===== config.mk =====
export PLATFORM = asap7
export DESIGN_NAME = seven_seg_scan_ctrl_flat
export DESIGN_NICKNAME = d
export VERILOG_FILES = /design/src/rtl/seven_seg_scan_ctrl_if.sv /design/src/rtl/seven_seg_scan_ctrl.sv /design/src/flat_wrapper.sv
export SDC_FILE = /design/constraint.sdc
export NUM_CORES = 1
export LEC_CHECK = 0
export BUFFER_PORTS_ARGS = -buffer_cell BUFx2_ASAP7_75t_R
export CELL_PAD_IN_SITES_DETAIL_PLACEMENT = 0
export CELL_PAD_IN_SITES_GLOBAL_PLACEMENT = 2
export CORE_MARGIN = 1.2
export CORE_UTILIZATION = 40
export CORNER = BC
export DETAILED_ROUTE_END_ITERATION = 16
export PLACE_DENSITY = 0.85
export SLEW_MARGIN = 10
export SYNTH_ARGS = -nofsm -noshare
export SYNTH_HDL_FRONTEND = slang
export SYNTH_SLANG_ARGS = --single-unit

===== constraint.sdc =====
# times in ps, capacitances in fF
create_clock -name clock -period 320 [get_ports clock]
set_input_delay 16 -clock clock [delete_from_list [all_inputs] [get_ports clock]]
set_output_delay 16 -clock clock [all_outputs]
set_load 0.5 [all_outputs]

===== src/rtl/seven_seg_scan_ctrl_if.sv =====
// ---------------------------------------------------------------------------
// seven_seg_scan_ctrl_if
// Requester-side update channel for the seven-segment scan controller.
//   load         : requester asks to update the display; held until load_ack
//   value[15:0]  : four hex nibbles, nibble 0 = rightmost digit
//   dp[3:0]      : decimal point per digit, 1 = on
//   digit_en[3:0]: per-digit enable, 1 = shown
//   load_ack     : one-cycle pulse the cycle after the update was captured
//   pending_full : an accepted update is waiting for the next frame boundary
// Modports: master = requester, slave = controller.
// ---------------------------------------------------------------------------
interface seven_seg_scan_ctrl_if;
    logic        load;
    logic [15:0] value;
    logic [3:0]  dp;
    logic [3:0]  digit_en;
    logic        load_ack;
    logic        pending_full;

    modport master (
        output load, value, dp, digit_en,
        input  load_ack, pending_full
    );

    modport slave (
        input  load, value, dp, digit_en,
        output load_ack, pending_full
    );
endinterface


===== src/rtl/seven_seg_scan_ctrl.sv =====
// ---------------------------------------------------------------------------
// seven_seg_scan_ctrl
// Scan scheduler for a 4-digit common-anode seven-segment display. Each digit
// slot is a BLANK gap (all anodes off) followed by a DRIVE period. Updates
// arrive through a load/ack handshake into a pending buffer that is copied
// into the active register only at the frame boundary, so one frame never
// mixes two values.
//
// Ports:
//   clock      : system clock, rising edge
//   reset      : asynchronous, active-high
//   req        : update channel (seven_seg_scan_ctrl_if.slave)
//   frame_tick : one-cycle pulse during the last DRIVE cycle of digit 3
//   an[3:0]    : anodes, active-low
//   seg[6:0]   : segments g..a, active-low
//   dp_n       : decimal point, active-low
//
// Optional build macro: LEADING_ZERO_BLANK_EN -- when defined, digits 3..1
// are dark while the digit and all higher digits are zero and that digit's
// decimal point is off. Digit 0 is always eligible. Timing is unchanged.
// ---------------------------------------------------------------------------
module seven_seg_scan_ctrl #(
    parameter int DIGIT_TICKS = 12500,
    parameter int BLANK_TICKS = 250
) (
    input  logic                        clock,
    input  logic                        reset,
    seven_seg_scan_ctrl_if.slave        req,
    output logic                        frame_tick,
    output logic [3:0]                  an,
    output logic [6:0]                  seg,
    output logic                        dp_n
);

    localparam int MAX_TICKS = (DIGIT_TICKS > BLANK_TICKS) ? DIGIT_TICKS : BLANK_TICKS;
    localparam int CW        = $clog2(MAX_TICKS);

    localparam logic [CW-1:0] BLANK_LAST = CW'(BLANK_TICKS - 1);
    localparam logic [CW-1:0] DIGIT_LAST = CW'(DIGIT_TICKS - 1);

    typedef enum logic [0:0] {
        ST_BLANK = 1'b0,
        ST_DRIVE = 1'b1
    } state_t;

    // Standard hex font, active-low, bit order g,f,e,d,c,b,a.
    function automatic logic [6:0] hex_to_seg(input logic [3:0] nib);
        logic [6:0] s;
        case (nib)
            4'h0:    s = 7'h40;
            4'h1:    s = 7'h79;
            4'h2:    s = 7'h24;
            4'h3:    s = 7'h30;
            4'h4:    s = 7'h19;
            4'h5:    s = 7'h12;
            4'h6:    s = 7'h02;
            4'h7:    s = 7'h78;
            4'h8:    s = 7'h00;
            4'h9:    s = 7'h10;
            4'hA:    s = 7'h08;
            4'hB:    s = 7'h03;
            4'hC:    s = 7'h46;
            4'hD:    s = 7'h21;
            4'hE:    s = 7'h06;
            4'hF:    s = 7'h0E;
            default: s = 7'h7F;
        endcase
        return s;
    endfunction

`ifdef LEADING_ZERO_BLANK_EN
    // True when digit d is a leading zero with no decimal point of its own.
    function automatic logic lz_suppress(input logic [1:0]  d,
                                         input logic [15:0] v,
                                         input logic [3:0]  p);
        logic r;
        case (d)
            2'd1:    r = (v[15:4]  == 12'h000) && !p[1];
            2'd2:    r = (v[15:8]  == 8'h00)   && !p[2];
            2'd3:    r = (v[15:12] == 4'h0)    && !p[3];
            default: r = 1'b0;
        endcase
        return r;
    endfunction
`endif

    state_t          state_q, state_d;
    logic [1:0]      digit_q, digit_d;
    logic [CW-1:0]   tick_q, tick_d;

    logic [3:0]      an_q, an_d;
    logic [6:0]      seg_q, seg_d;
    logic            dp_n_q, dp_n_d;
    logic            frame_tick_q, frame_tick_d;

    logic            load_ack_q, load_ack_d;
    logic            pending_full_q, pending_full_d;
    logic [15:0]     pend_value_q, pend_value_d;
    logic [3:0]      pend_dp_q, pend_dp_d;
    logic [3:0]      pend_en_q, pend_en_d;
    logic [15:0]     act_value_q, act_value_d;
    logic [3:0]      act_dp_q, act_dp_d;
    logic [3:0]      act_en_q, act_en_d;

    logic            xfer_s;
    logic            accept_s;
    logic            show_s;
    logic [3:0]      nib_s;

    // Scan sequencer: BLANK/DRIVE slot timing and digit index.
    always_comb begin
        state_d = state_q;
        digit_d = digit_q;
        tick_d  = tick_q + CW'(1);
        case (state_q)
            ST_BLANK: begin
                if (tick_q == BLANK_LAST) begin
                    state_d = ST_DRIVE;
                    tick_d  = {CW{1'b0}};
                end else begin
                    state_d = ST_BLANK;
                end
            end
            ST_DRIVE: begin
                if (tick_q == DIGIT_LAST) begin
                    state_d = ST_BLANK;
                    tick_d  = {CW{1'b0}};
                    digit_d = digit_q + 2'd1;
                end else begin
                    state_d = ST_DRIVE;
                end
            end
            default: begin
                state_d = ST_BLANK;
                tick_d  = {CW{1'b0}};
                digit_d = 2'd0;
            end
        endcase
    end

    // Display outputs for the state being entered, so pins change on the
    // same edge as the state. Active data never changes on an edge that
    // enters DRIVE, so reading the current active register is safe here.
    always_comb begin
        nib_s  = act_value_q[{digit_d, 2'b00} +: 4];
        show_s = act_en_q[digit_d];
`ifdef LEADING_ZERO_BLANK_EN
        show_s = show_s && !lz_suppress(digit_d, act_value_q, act_dp_q);
`endif
        if ((state_d == ST_DRIVE) && show_s) begin
            an_d   = ~(4'b0001 << digit_d);
            seg_d  = hex_to_seg(nib_s);
            dp_n_d = ~act_dp_q[digit_d];
        end else begin
            an_d   = 4'hF;
            seg_d  = 7'h7F;
            dp_n_d = 1'b1;
        end
        frame_tick_d = (state_d == ST_DRIVE) && (digit_d == 2'd3) && (tick_d == DIGIT_LAST);
    end

    // Handshake and buffers. frame_tick_q marks the frame's last cycle, so
    // the pending->active copy happens on the edge that ends it. A load is
    // refused in an ack cycle so a still-held load is not captured twice.
    always_comb begin
        xfer_s   = frame_tick_q && pending_full_q;
        accept_s = req.load && !load_ack_q && (!pending_full_q || xfer_s);

        if (xfer_s) begin
            act_value_d = pend_value_q;
            act_dp_d    = pend_dp_q;
            act_en_d    = pend_en_q;
        end else begin
            act_value_d = act_value_q;
            act_dp_d    = act_dp_q;
            act_en_d    = act_en_q;
        end

        if (accept_s) begin
            pend_value_d   = req.value;
            pend_dp_d      = req.dp;
            pend_en_d      = req.digit_en;
            pending_full_d = 1'b1;
        end else if (xfer_s) begin
            pend_value_d   = pend_value_q;
            pend_dp_d      = pend_dp_q;
            pend_en_d      = pend_en_q;
            pending_full_d = 1'b0;
        end else begin
            pend_value_d   = pend_value_q;
            pend_dp_d      = pend_dp_q;
            pend_en_d      = pend_en_q;
            pending_full_d = pending_full_q;
        end

        load_ack_d = accept_s;
    end

    // State, buffer and output registers.
    always_ff @(posedge clock or posedge reset) begin
        if (reset) begin
            state_q        <= ST_BLANK;
            digit_q        <= 2'd0;
            tick_q         <= {CW{1'b0}};
            an_q           <= 4'hF;
            seg_q          <= 7'h7F;
            dp_n_q         <= 1'b1;
            frame_tick_q   <= 1'b0;
            load_ack_q     <= 1'b0;
            pending_full_q <= 1'b0;
            pend_value_q   <= 16'h0000;
            pend_dp_q      <= 4'h0;
            pend_en_q      <= 4'h0;
            act_value_q    <= 16'h0000;
            act_dp_q       <= 4'h0;
            act_en_q       <= 4'h0;
        end else begin
            state_q        <= state_d;
            digit_q        <= digit_d;
            tick_q         <= tick_d;
            an_q           <= an_d;
            seg_q          <= seg_d;
            dp_n_q         <= dp_n_d;
            frame_tick_q   <= frame_tick_d;
            load_ack_q     <= load_ack_d;
            pending_full_q <= pending_full_d;
            pend_value_q   <= pend_value_d;
            pend_dp_q      <= pend_dp_d;
            pend_en_q      <= pend_en_d;
            act_value_q    <= act_value_d;
            act_dp_q       <= act_dp_d;
            act_en_q       <= act_en_d;
        end
    end

    assign an               = an_q;
    assign seg              = seg_q;
    assign dp_n             = dp_n_q;
    assign frame_tick       = frame_tick_q;
    assign req.load_ack     = load_ack_q;
    assign req.pending_full = pending_full_q;

endmodule

===== src/flat_wrapper.sv =====
// flat-port wrapper written by rule: the top's interface ports become plain ports
module seven_seg_scan_ctrl_flat 
#(
    parameter int DIGIT_TICKS = 12500,
    parameter int BLANK_TICKS = 250
)
  (clock, reset, frame_tick, an, seg, dp_n, req_load, req_value, req_dp, req_digit_en, req_load_ack, req_pending_full);
  seven_seg_scan_ctrl_if req_i ();
  input  logic clock;
  input  logic reset;
  output logic frame_tick;
  output logic [3:0] an;
  output logic [6:0] seg;
  output logic dp_n;
  input wire logic [$bits(req_i.load)-1:0] req_load;
  input wire logic [$bits(req_i.value)-1:0] req_value;
  input wire logic [$bits(req_i.dp)-1:0] req_dp;
  input wire logic [$bits(req_i.digit_en)-1:0] req_digit_en;
  output wire logic [$bits(req_i.load_ack)-1:0] req_load_ack;
  output wire logic [$bits(req_i.pending_full)-1:0] req_pending_full;
  assign req_i.load = req_load;
  assign req_i.value = req_value;
  assign req_i.dp = req_dp;
  assign req_i.digit_en = req_digit_en;
  assign req_load_ack = req_i.load_ack;
  assign req_pending_full = req_i.pending_full;
  seven_seg_scan_ctrl #(.DIGIT_TICKS(DIGIT_TICKS), .BLANK_TICKS(BLANK_TICKS)) u_core (.clock(clock), .reset(reset), .req(req_i), .frame_tick(frame_tick), .an(an), .seg(seg), .dp_n(dp_n));
endmodule

==> results_tabular.tex, run 1 <==
\begin{tabular}{lr}
\hline
Metric & Value \\
\hline
\multicolumn{2}{l}{\textbf{Status}} \\
Run status & finished clean \\
\multicolumn{2}{l}{\textbf{Route}} \\
Drt drc & 0 \\
Via count & 4,042 \\
Final wirelength & 1030 µm \\
Post-route antenna net violation count & 0 \\
Routed length on M4 & 75 µm \\
Total iterations of the first detailed-routing run & 3 \\
Average vias per placed instance & 6.10 \\
M3 wire length & 477 µm \\
First-iteration detailed-routing DRC count & 73 \\
Detailed-routing wirelength on M2 & 446 µm \\
Average wire length per cell after detail routing & 1.55 µm \\
\multicolumn{2}{l}{\textbf{Synth}} \\
Synthesized-area fraction occupied by ao, oa, aoi and oai cells & 0.202 \\
Proportion of register bits with asynchronous set or reset after synthesis & 1.00 \\
Cell type with the largest total area after synthesis & DFFASRHQNx1\_ASAP7\_75t\_R \\
Area of the mapped netlist & 62.8 µm² \\
Most common flop cell mapped by yosys & DFFASRHQNx1\_ASAP7\_75t\_R \\
Simple logic cell fraction of the synthesized area & 0.244 \\
Number of flip-flops and latches in the synthesized netlist & 80 \\
Area fraction of the dominant cell type after synthesis & 0.483 \\
Gate count of the mapped netlist & 403 \\
Total number of yosys warnings & 1 \\
Adder-cell share of the synthesized area & 0.00209 \\
Dominant combinational cell family by area after synthesis & simple AND/OR/NAND/NOR gates \\
Count of unique library cells instantiated by Yosys & 39 \\
Share of the synthesized netlist area taken by xor and xnor gates & 0.0153 \\
Seq/Total Area, Yosys & 0.483 \\
Area contributors post-synth & DFFASRHQNx1\_ASAP7\_75t\_R, NAND2x1\_ASAP7\_75t\_R, AND2x2\_ASAP7\_75t\_R \\
Mean instance size in the synthesized netlist & 0.156 µm² \\
\multicolumn{2}{l}{\textbf{CTS}} \\
CTS root buffer & BUFx4\_ASAP7\_75t\_R \\
Maximum clock insertion buffer count & 2 \\
Number of clock sinks seen by CTS & 80 \\
Clock Latency Late Sink & 48 ps \\
Clock tree from TritonCTS & done \\
Post-CTS Setup Repair Bufs & 0 \\
H-tree lvl count & 3 \\
Clock slew at the register clock pins of the worst setup and hold paths & 19 ps \\
CTS Buf Count & 9 \\
\multicolumn{2}{l}{\textbf{STA}} \\
Peak Freq & 3330 MHz \\
Transition at the pin with the smallest max-transition slack & 174 ps \\
Number of max-slew violations in the final report & 0 \\
Count of endpoints failing hold in the final timing report & 0 \\
Setup TNS & 0 ps \\
Max-slew headroom at the worst pin & 0.455 \\
Hold slack final & 1.84 ps \\
Largest clock skew in the final design & 2.93 ps \\
Number of failing setup endpoints in the final timing report & 0 \\
Final period util & 0.939 \\
Shortest period the worst path allows & 301 ps \\
RSZ-0062 raised after global routing & no \\
\multicolumn{2}{l}{\textbf{Setup path}} \\
FF-to-FF End & u\_core.frame\_tick \\
Worst path max stage delay & 63 ps \\
Ordered cell list for the critical path & OR5x1 -> OR3x1 -> OR3x1 -> OR3x1 -> OR3x1 -> XOR2x2 -> AND4x2 \\
R2R setup slack & 19 ps \\
Buffering stage count on the worst path with inverters included & 0 \\
Source of the critical timing path & u\_core.tick\_q[3] \\
Critical path endpoint category & flop \\
Logic depth of the worst register-to-register path & 7 \\
Worst-path maximum fanout & 7 \\
Type of the worst setup path & reg2reg \\
Crit path max-delay cell type & DFFASRHQNx1\_ASAP7\_75t\_R \\
Top Family by Delay on Critical Path & simple AND/OR/NAND/NOR gates \\
Cell repeated most along the worst path & OR3x1\_ASAP7\_75t\_R \\
Beginning of the worst register-to-register path & u\_core.tick\_q[3] \\
Critical path data arrival time & 335 ps \\
Data required time at the worst endpoint & 354 ps \\
Setup crit start kind & flop \\
\multicolumn{2}{l}{\textbf{Pwr}} \\
Proportion of power drawn by the clock network & 0.455 \\
Pwr per Cell Area & 7250 nW/µm² \\
Internal power & 0.000398 W \\
Sw power & 0.000152 W \\
Proportion of power drawn by combinational gates & 0.068 \\
Fraction of power spent switching nets & 0.276 \\
Worst VDD drop & 2.05 mV \\
Part of the total power dissipated in sequential elements & 0.476 \\
Leakage power & 40.3 nW \\
\multicolumn{2}{l}{\textbf{Global route}} \\
Pin count of the biggest net entering global routing & 48 \\
M4 Track Usage GR & 0.0239 \\
Aggregate global-route resource usage & 0.0593 \\
M2 capacity usage during global routing & 0.135 \\
Wire length of the first global-routing pass & 1770 µm \\
GR Overflow Total & 0 \\
Number of global-route vias before repair & 3,857 \\
GRT busiest layer & M2 \\
M3 track demand over resource & 0.112 \\
\multicolumn{2}{l}{\textbf{Die}} \\
Die Area & 223 µm² \\
DIE WIDTH & 14.9 µm \\
Chip Height & 14.9 µm \\
Number of top-level design ports & 42 \\
Core Rows & 45 \\
Effective utilization at floorplan & 0.414 \\
Core Area & 152 µm² \\
\multicolumn{2}{l}{\textbf{Min path}} \\
Worst min-delay path class & in2async \\
\multicolumn{2}{l}{\textbf{Final layout}} \\
Filler cell count in the final layout & 786 \\
Most frequent cells in the layout & BUFx2\_ASAP7\_75t\_R, DFFASRHQNx1\_ASAP7\_75t\_R, TIEHIx1\_ASAP7\_75t\_R \\
Most common library cell in the layout ignoring fill and taps & BUFx2\_ASAP7\_75t\_R \\
Area growth from synthesis to layout & 20.7\% \\
Final \#Nets & 595 \\
Layout cell share with drive strength beyond 1 & 0.373 \\
Number of antenna repair diodes & 0 \\
Final cell count without fillers & 663 \\
\multicolumn{2}{l}{\textbf{Placed design}} \\
Global placement routability congestion & 0.529 \\
Count of input and output buffers & 41 \\
Placed instance count & 597 \\
Detailed Place HPWL & 775 µm \\
\multicolumn{2}{l}{\textbf{Run}} \\
Max-cap violation count & 0 \\
\hline
\end{tabular}
[per-layer routing]
metal | vias up | part of all wire
M1 | 1630 | -
M2 | 2238 | 0.43
M3 | 149 | 0.46
M4 | 25 | 0.073
M5 | 0 | 0.027
M6 | 0 | 0
M7 | - | 0
[power by group through the flow]
stage	sequential [W]	combinational, W	clock, W
finish	0.000262	0.0000376	0.000250
floorplan	0.000271	0.0000149	0
CTS	0.000262	0.0000373	0.000255
global placement	0.000270	0.0000241	0
global route	0.000261	0.0000401	0.000267
detailed placement	0.000270	0.0000243	0
[registers in the layout, indices dropped and copies added, names as in the netlist, 2 cells and up]
signal / count
u_core.act_value_q: 16
u_core.tick_q: 14
u_core.digit_q: 2
u_core.seg: 7
u_core.an: 4
u_core.pend_en_q: 4
u_core.pend_dp_q: 4
u_core.act_en_q: 4
u_core.pend_value_q: 16
u_core.act_dp_q: 4
[final cells by class]
| cell class | count | area [µm²] | area share |
|---|---|---|---|
| well taps | 90 | 2.62 | 0.0346 |
| tie cells | 80 | 3.50 | 0.0462 |
| clock buffers | 12 | 1.46 | 0.0192 |
| repair buffers | 98 | 7.25 | 0.0956 |
| flip-flops and latches | 80 | 30.3 | 0.400 |
| clock inverters | 4 | 0.306 | 0.00404 |
| inverters | 28 | 1.27 | 0.0167 |
| multi-input cells | 271 | 29.1 | 0.383 |
[worst register-to-register path: cells and delay by family (launching register included)]
kind          cells  stage delay [ps]
simple gates      6              196
flops             1               63
xor+xnor          1               28
[cell usage after synthesis, drive strengths merged (2+ instances only)]
| cell | n |
|---|---|
| AOI22 | 4 |
| AO22 | 4 |
| BUF | 23 |
| AOI211 | 4 |
| OA211 | 4 |
| DFFASRHQN | 80 |
| AND2 | 42 |
| AND3 | 16 |
| AO211 | 7 |
| AO21 | 11 |
| XOR2 | 4 |
| NAND2 | 56 |
| OR2 | 4 |
| OAI21 | 7 |
| XNOR2 | 2 |
| AND5 | 3 |
| OR3 | 10 |
| NOR3 | 2 |
| OR5 | 4 |
| OR4 | 4 |
| OA21 | 27 |
| INV | 28 |
| NOR2 | 8 |
| AO221 | 4 |
| AND4 | 13 |
| AOI21 | 26 |
[timing repair]
action / 4_1_cts / 5_1_grt
hold buffers: 50 / 0
resized for setup: 0 / 0
hold endpoints to repair: 25 / 0
[worst max path at each step]
stage / cells after the start / slack (ps) / endpoint
final: 7 / 19 / u_core.frame_tick
after global routing: 7 / 14 / u_core.frame_tick
after CTS: 7 / 21 / u_core.frame_tick
after detailed placement: 7 / 25 / u_core.frame_tick
after global placement: 7 / 28 / u_core.frame_tick
after floorplan: 8 / 40 / u_core.frame_tick
[cells by family after synthesis]
group	count (synthesis)
xor gates and xnor gates	6
DFF	80
buffers and inverters	51
AOI/OAI and AO/OA	101
other	1
adders and majority gates	1
and+or+nand+nor	163
[metrics by stage]
stage | util | setup slack, ps | area, µm² | total power (W)
floorplan | - | 40.1 | 66.2 | 0.000286
global placement | 0.464 | 28.1 | 70.4 | 0.000294
detailed placement | 0.464 | 25.0 | 70.4 | 0.000294
CTS | 0.500 | 21.0 | 75.8 | 0.000554
global route | 0.500 | 14.3 | 75.8 | 0.000568
finish | 0.500 | 19.4 | 75.8 | 0.000549
Note: power is estimated with default switching activity, not from simulation.
==> inputs of run 2 (changes only) <==
- PLACE_DENSITY: 0.85 -> default
- PLACE_DENSITY_LB_ADDON: default -> 0.1
==> run 2 against run 1 <==
  * First-iteration DRC count fell by 21%
  * Critical path depth did not move
  * Highest routed layer unchanged
  * Clock power fell by 4%
  * Critical endpoint unchanged
  * Largest power group unchanged
==> results_tabular.tex, run 2 (synthesis gave the netlist of run 1 again) <==
\begin{tabular}{lr}
\hline
Metric & Value \\
\hline
\multicolumn{2}{l}{\textbf{Die}} \\
Die Area & 223 µm² (unchanged) \\
DIE WIDTH & 14.9 µm (unchanged) \\
Chip Height & 14.9 µm (unchanged) \\
Number of top-level design ports & 42 (unchanged) \\
Core Area & 152 µm² (unchanged) \\
Effective utilization at floorplan & 0.414 (unchanged) \\
Core Rows & 45 (unchanged) \\
\multicolumn{2}{l}{\textbf{Final layout}} \\
Layout cell share with drive strength beyond 1 & 0.370 (-0.00330) \\
Finished Core Util & 0.499 (-0.00154) \\
Area growth from synthesis to layout & 20.4\% \\
Number of antenna repair diodes & 0 (unchanged) \\
Most common library cell in the layout ignoring fill and taps & BUFx2\_ASAP7\_75t\_R \\
Largest registers & u\_core.act\_value\_q x16, u\_core.pend\_value\_q x16, u\_core.tick\_q x14 \\
Filler cell count in the final layout & 840 (+6.9\%) \\
Final \#Nets & 595 (unchanged) \\
Most frequent cells in the layout & BUFx2\_ASAP7\_75t\_R, DFFASRHQNx1\_ASAP7\_75t\_R, TIEHIx1\_ASAP7\_75t\_R \\
\multicolumn{2}{l}{\textbf{Min path}} \\
Worst min-delay path class & in2async \\
\multicolumn{2}{l}{\textbf{Setup path}} \\
Critical path data arrival time & 333 ps (-2 ps) \\
Beginning of the worst register-to-register path & u\_core.tick\_q[2] \\
Top Family by Delay on Critical Path & simple AND/OR/NAND/NOR gates \\
Worst-path maximum fanout & 7 (unchanged) \\
Ordered cell list for the critical path & OR5x1 -> OR3x1 -> OR3x1 -> OR3x1 -> OR3x1 -> XOR2x2 -> AND4x2 \\
Data required time at the worst endpoint & 353 ps (about the same) \\
Setup crit start kind & flop \\
Cell repeated most along the worst path & OR3x1\_ASAP7\_75t\_R \\
FF-to-FF End & u\_core.frame\_tick \\
R2R setup slack & 20 ps (about the same) \\
Worst path max stage delay & 62 ps (about the same) \\
Type of the worst setup path & reg2reg \\
Buffering stage count on the worst path with inverters included & 0 (unchanged) \\
Crit path max-delay cell type & DFFASRHQNx1\_ASAP7\_75t\_R \\
Logic depth of the worst register-to-register path & 7 (unchanged) \\
Critical path endpoint category & flop \\
\multicolumn{2}{l}{\textbf{CTS}} \\
CTS hold repair buffers & 52 (+4.0\%) \\
Maximum clock insertion buffer count & 2 (unchanged) \\
Clock tree from TritonCTS & done \\
Post-CTS Setup Repair Bufs & 0 (unchanged) \\
H-tree lvl count & 3 (unchanged) \\
Number of clock sinks seen by CTS & 80 (unchanged) \\
CTS root buffer & BUFx4\_ASAP7\_75t\_R \\
Number of resized instances in the post-cts repair step & 0 (unchanged) \\
Clock slew at the register clock pins of the worst setup and hold paths & 18 ps (about the same) \\
Clock Latency Late Sink & 48 ps (about the same) \\
CTS Buf Count & 9 (unchanged) \\
\multicolumn{2}{l}{\textbf{Route}} \\
First-iteration detailed-routing DRC count & 58 (-21\%) \\
Average vias per placed instance & 6.22 (+2.0\%) \\
Routed length on M4 & 73 µm (-2.7\%) \\
Via count & 4,105 (+1.6\%) \\
Post-route antenna net violation count & 0 (unchanged) \\
Average wire length per cell after detail routing & 1.63 µm (+5.1\%) \\
Final wirelength & 1080 µm (+4.7\%) \\
Drt drc & 0 (unchanged) \\
Total iterations of the first detailed-routing run & 3 (unchanged) \\
M3 wire length & 487 µm (+2.1\%) \\
Uppermost routed layer & M5 \\
Detailed-routing wirelength on M2 & 483 µm (+8.3\%) \\
\multicolumn{2}{l}{\textbf{STA}} \\
Transition at the pin with the smallest max-transition slack & 146 ps (-27.9 ps) \\
Number of max-slew violations in the final report & 0 (unchanged) \\
Number of failing setup endpoints in the final timing report & 0 (unchanged) \\
RSZ-0062 raised after global routing & no \\
Count of endpoints failing hold in the final timing report & 0 (unchanged) \\
Max-slew headroom at the worst pin & 0.543 (+0.0873) \\
Final period util & 0.938 (-0.00167) \\
Largest clock skew in the final design & 3.19 ps (+0.258 ps) \\
Shortest period the worst path allows & 300 ps (-0.535 ps) \\
Peak Freq & 3330 MHz (+0.18\%) \\
Setup TNS & 0 ps (unchanged) \\
\multicolumn{2}{l}{\textbf{Global route}} \\
Pin count of the biggest net entering global routing & 48 (unchanged) \\
Aggregate global-route resource usage & 0.0618 (+0.00248) \\
Number of global-route vias before repair & 3,833 (-0.62\%) \\
Wire length of the first global-routing pass & 1830 µm (+3.7\%) \\
GR Overflow Total & 0 (unchanged) \\
\multicolumn{2}{l}{\textbf{Placed design}} \\
Detailed Place HPWL & 780 µm (+0.75\%) \\
Count of input and output buffers & 41 (unchanged) \\
Global placement routability congestion & 0.528 (-0.19\%) \\
\multicolumn{2}{l}{\textbf{Run}} \\
Max-cap violation count & 0 (unchanged) \\
\multicolumn{2}{l}{\textbf{Pwr}} \\
Worst VDD drop & 2.26 mV (+9.9\%) \\
Leakage power & 40.0 nW (-0.87\%) \\
Pwr per Cell Area & 7150 nW/µm² (-1.4\%) \\
\multicolumn{2}{l}{\textbf{Status}} \\
Run status & finished clean \\
\hline
\end{tabular}
## run 2: changes by cell type in the layout (fill, tap and decap cells not counted)
cell,change
INVx4_ASAP7_75t_R,-1
INVx5_ASAP7_75t_R,+1
BUFx2_ASAP7_75t_R,+1
BUFx3_ASAP7_75t_R,-2
INVx3_ASAP7_75t_R,-2
## run 2: cell type report
| class | instances | area, µm² | area share |
|---|---|---|---|
| timing repair buffer | 98 | 7.22 | 0.0955 |
| inverter | 28 | 1.27 | 0.0168 |
| multi-input combinational | 271 | 29.1 | 0.385 |
| tie | 80 | 3.50 | 0.0463 |
| clock buffer | 11 | 1.39 | 0.0183 |
| tap | 90 | 2.62 | 0.0347 |
| sequential | 80 | 30.3 | 0.401 |
| clock inverter | 2 | 0.175 | 0.00232 |
## run 2: how the worst max path moves through the flow
stage / from / end / slack (ps) / cells past startpoint
finish: u_core.tick_q[2] / u_core.frame_tick / 20 / 7
global route: u_core.tick_q[1] / u_core.frame_tick / 13 / 7
CTS: u_core.tick_q[2] / u_core.frame_tick / 22 / 7
detailed placement: u_core.tick_q[3] / u_core.frame_tick / 25 / 7
global placement: u_core.tick_q[3] / u_core.frame_tick / 27 / 7
floorplan: u_core.tick_q[3] / u_core.frame_tick / 40 / 8
## run 2: tightest hold or removal path: stages
cell,delay (ps)
BUFx2_ASAP7_75t_R,10
BUFx2_ASAP7_75t_R,12
BUFx2_ASAP7_75t_R,13
INVx2_ASAP7_75t_R,27
## run 2: stage by stage
stage | hold WS (ps) | total power (W) | std cells | setup WS, ps | instance area, µm²
detailed placement | 31.9 | 0.000294 | 595 | 25.2 | 70.2
floorplan | 18.6 | 0.000286 | 482 | 40.1 | 66.2
global route | 0.644 | 0.000558 | 660 | 13.0 | 75.6
finish | 2.84 | 0.000540 | 660 | 19.9 | 75.6
CTS | 1.43 | 0.000547 | 660 | 21.9 | 75.6
global placement | 31.4 | 0.000294 | 595 | 27.4 | 70.2
## run 2: metal layers
metal / track usage / up-vias
M7: 0 / -
M6: 0 / 0
M5: 0.0240 / 0
M4: 0.0222 / 29
M3: 0.111 / 131
M2: 0.148 / 2318
M1: - / 1627
## run 2: power breakdown
group	leakage, nW	internal [W]	total (W)	switching (W)
registers	9.20	0.000262	0.000262	0
logic	29.5	0.0000167	0.0000382	0.0000214
clock network	1.27	0.000113	0.000240	0.000127
total	40.0	0.000392	0.000540	0.000148
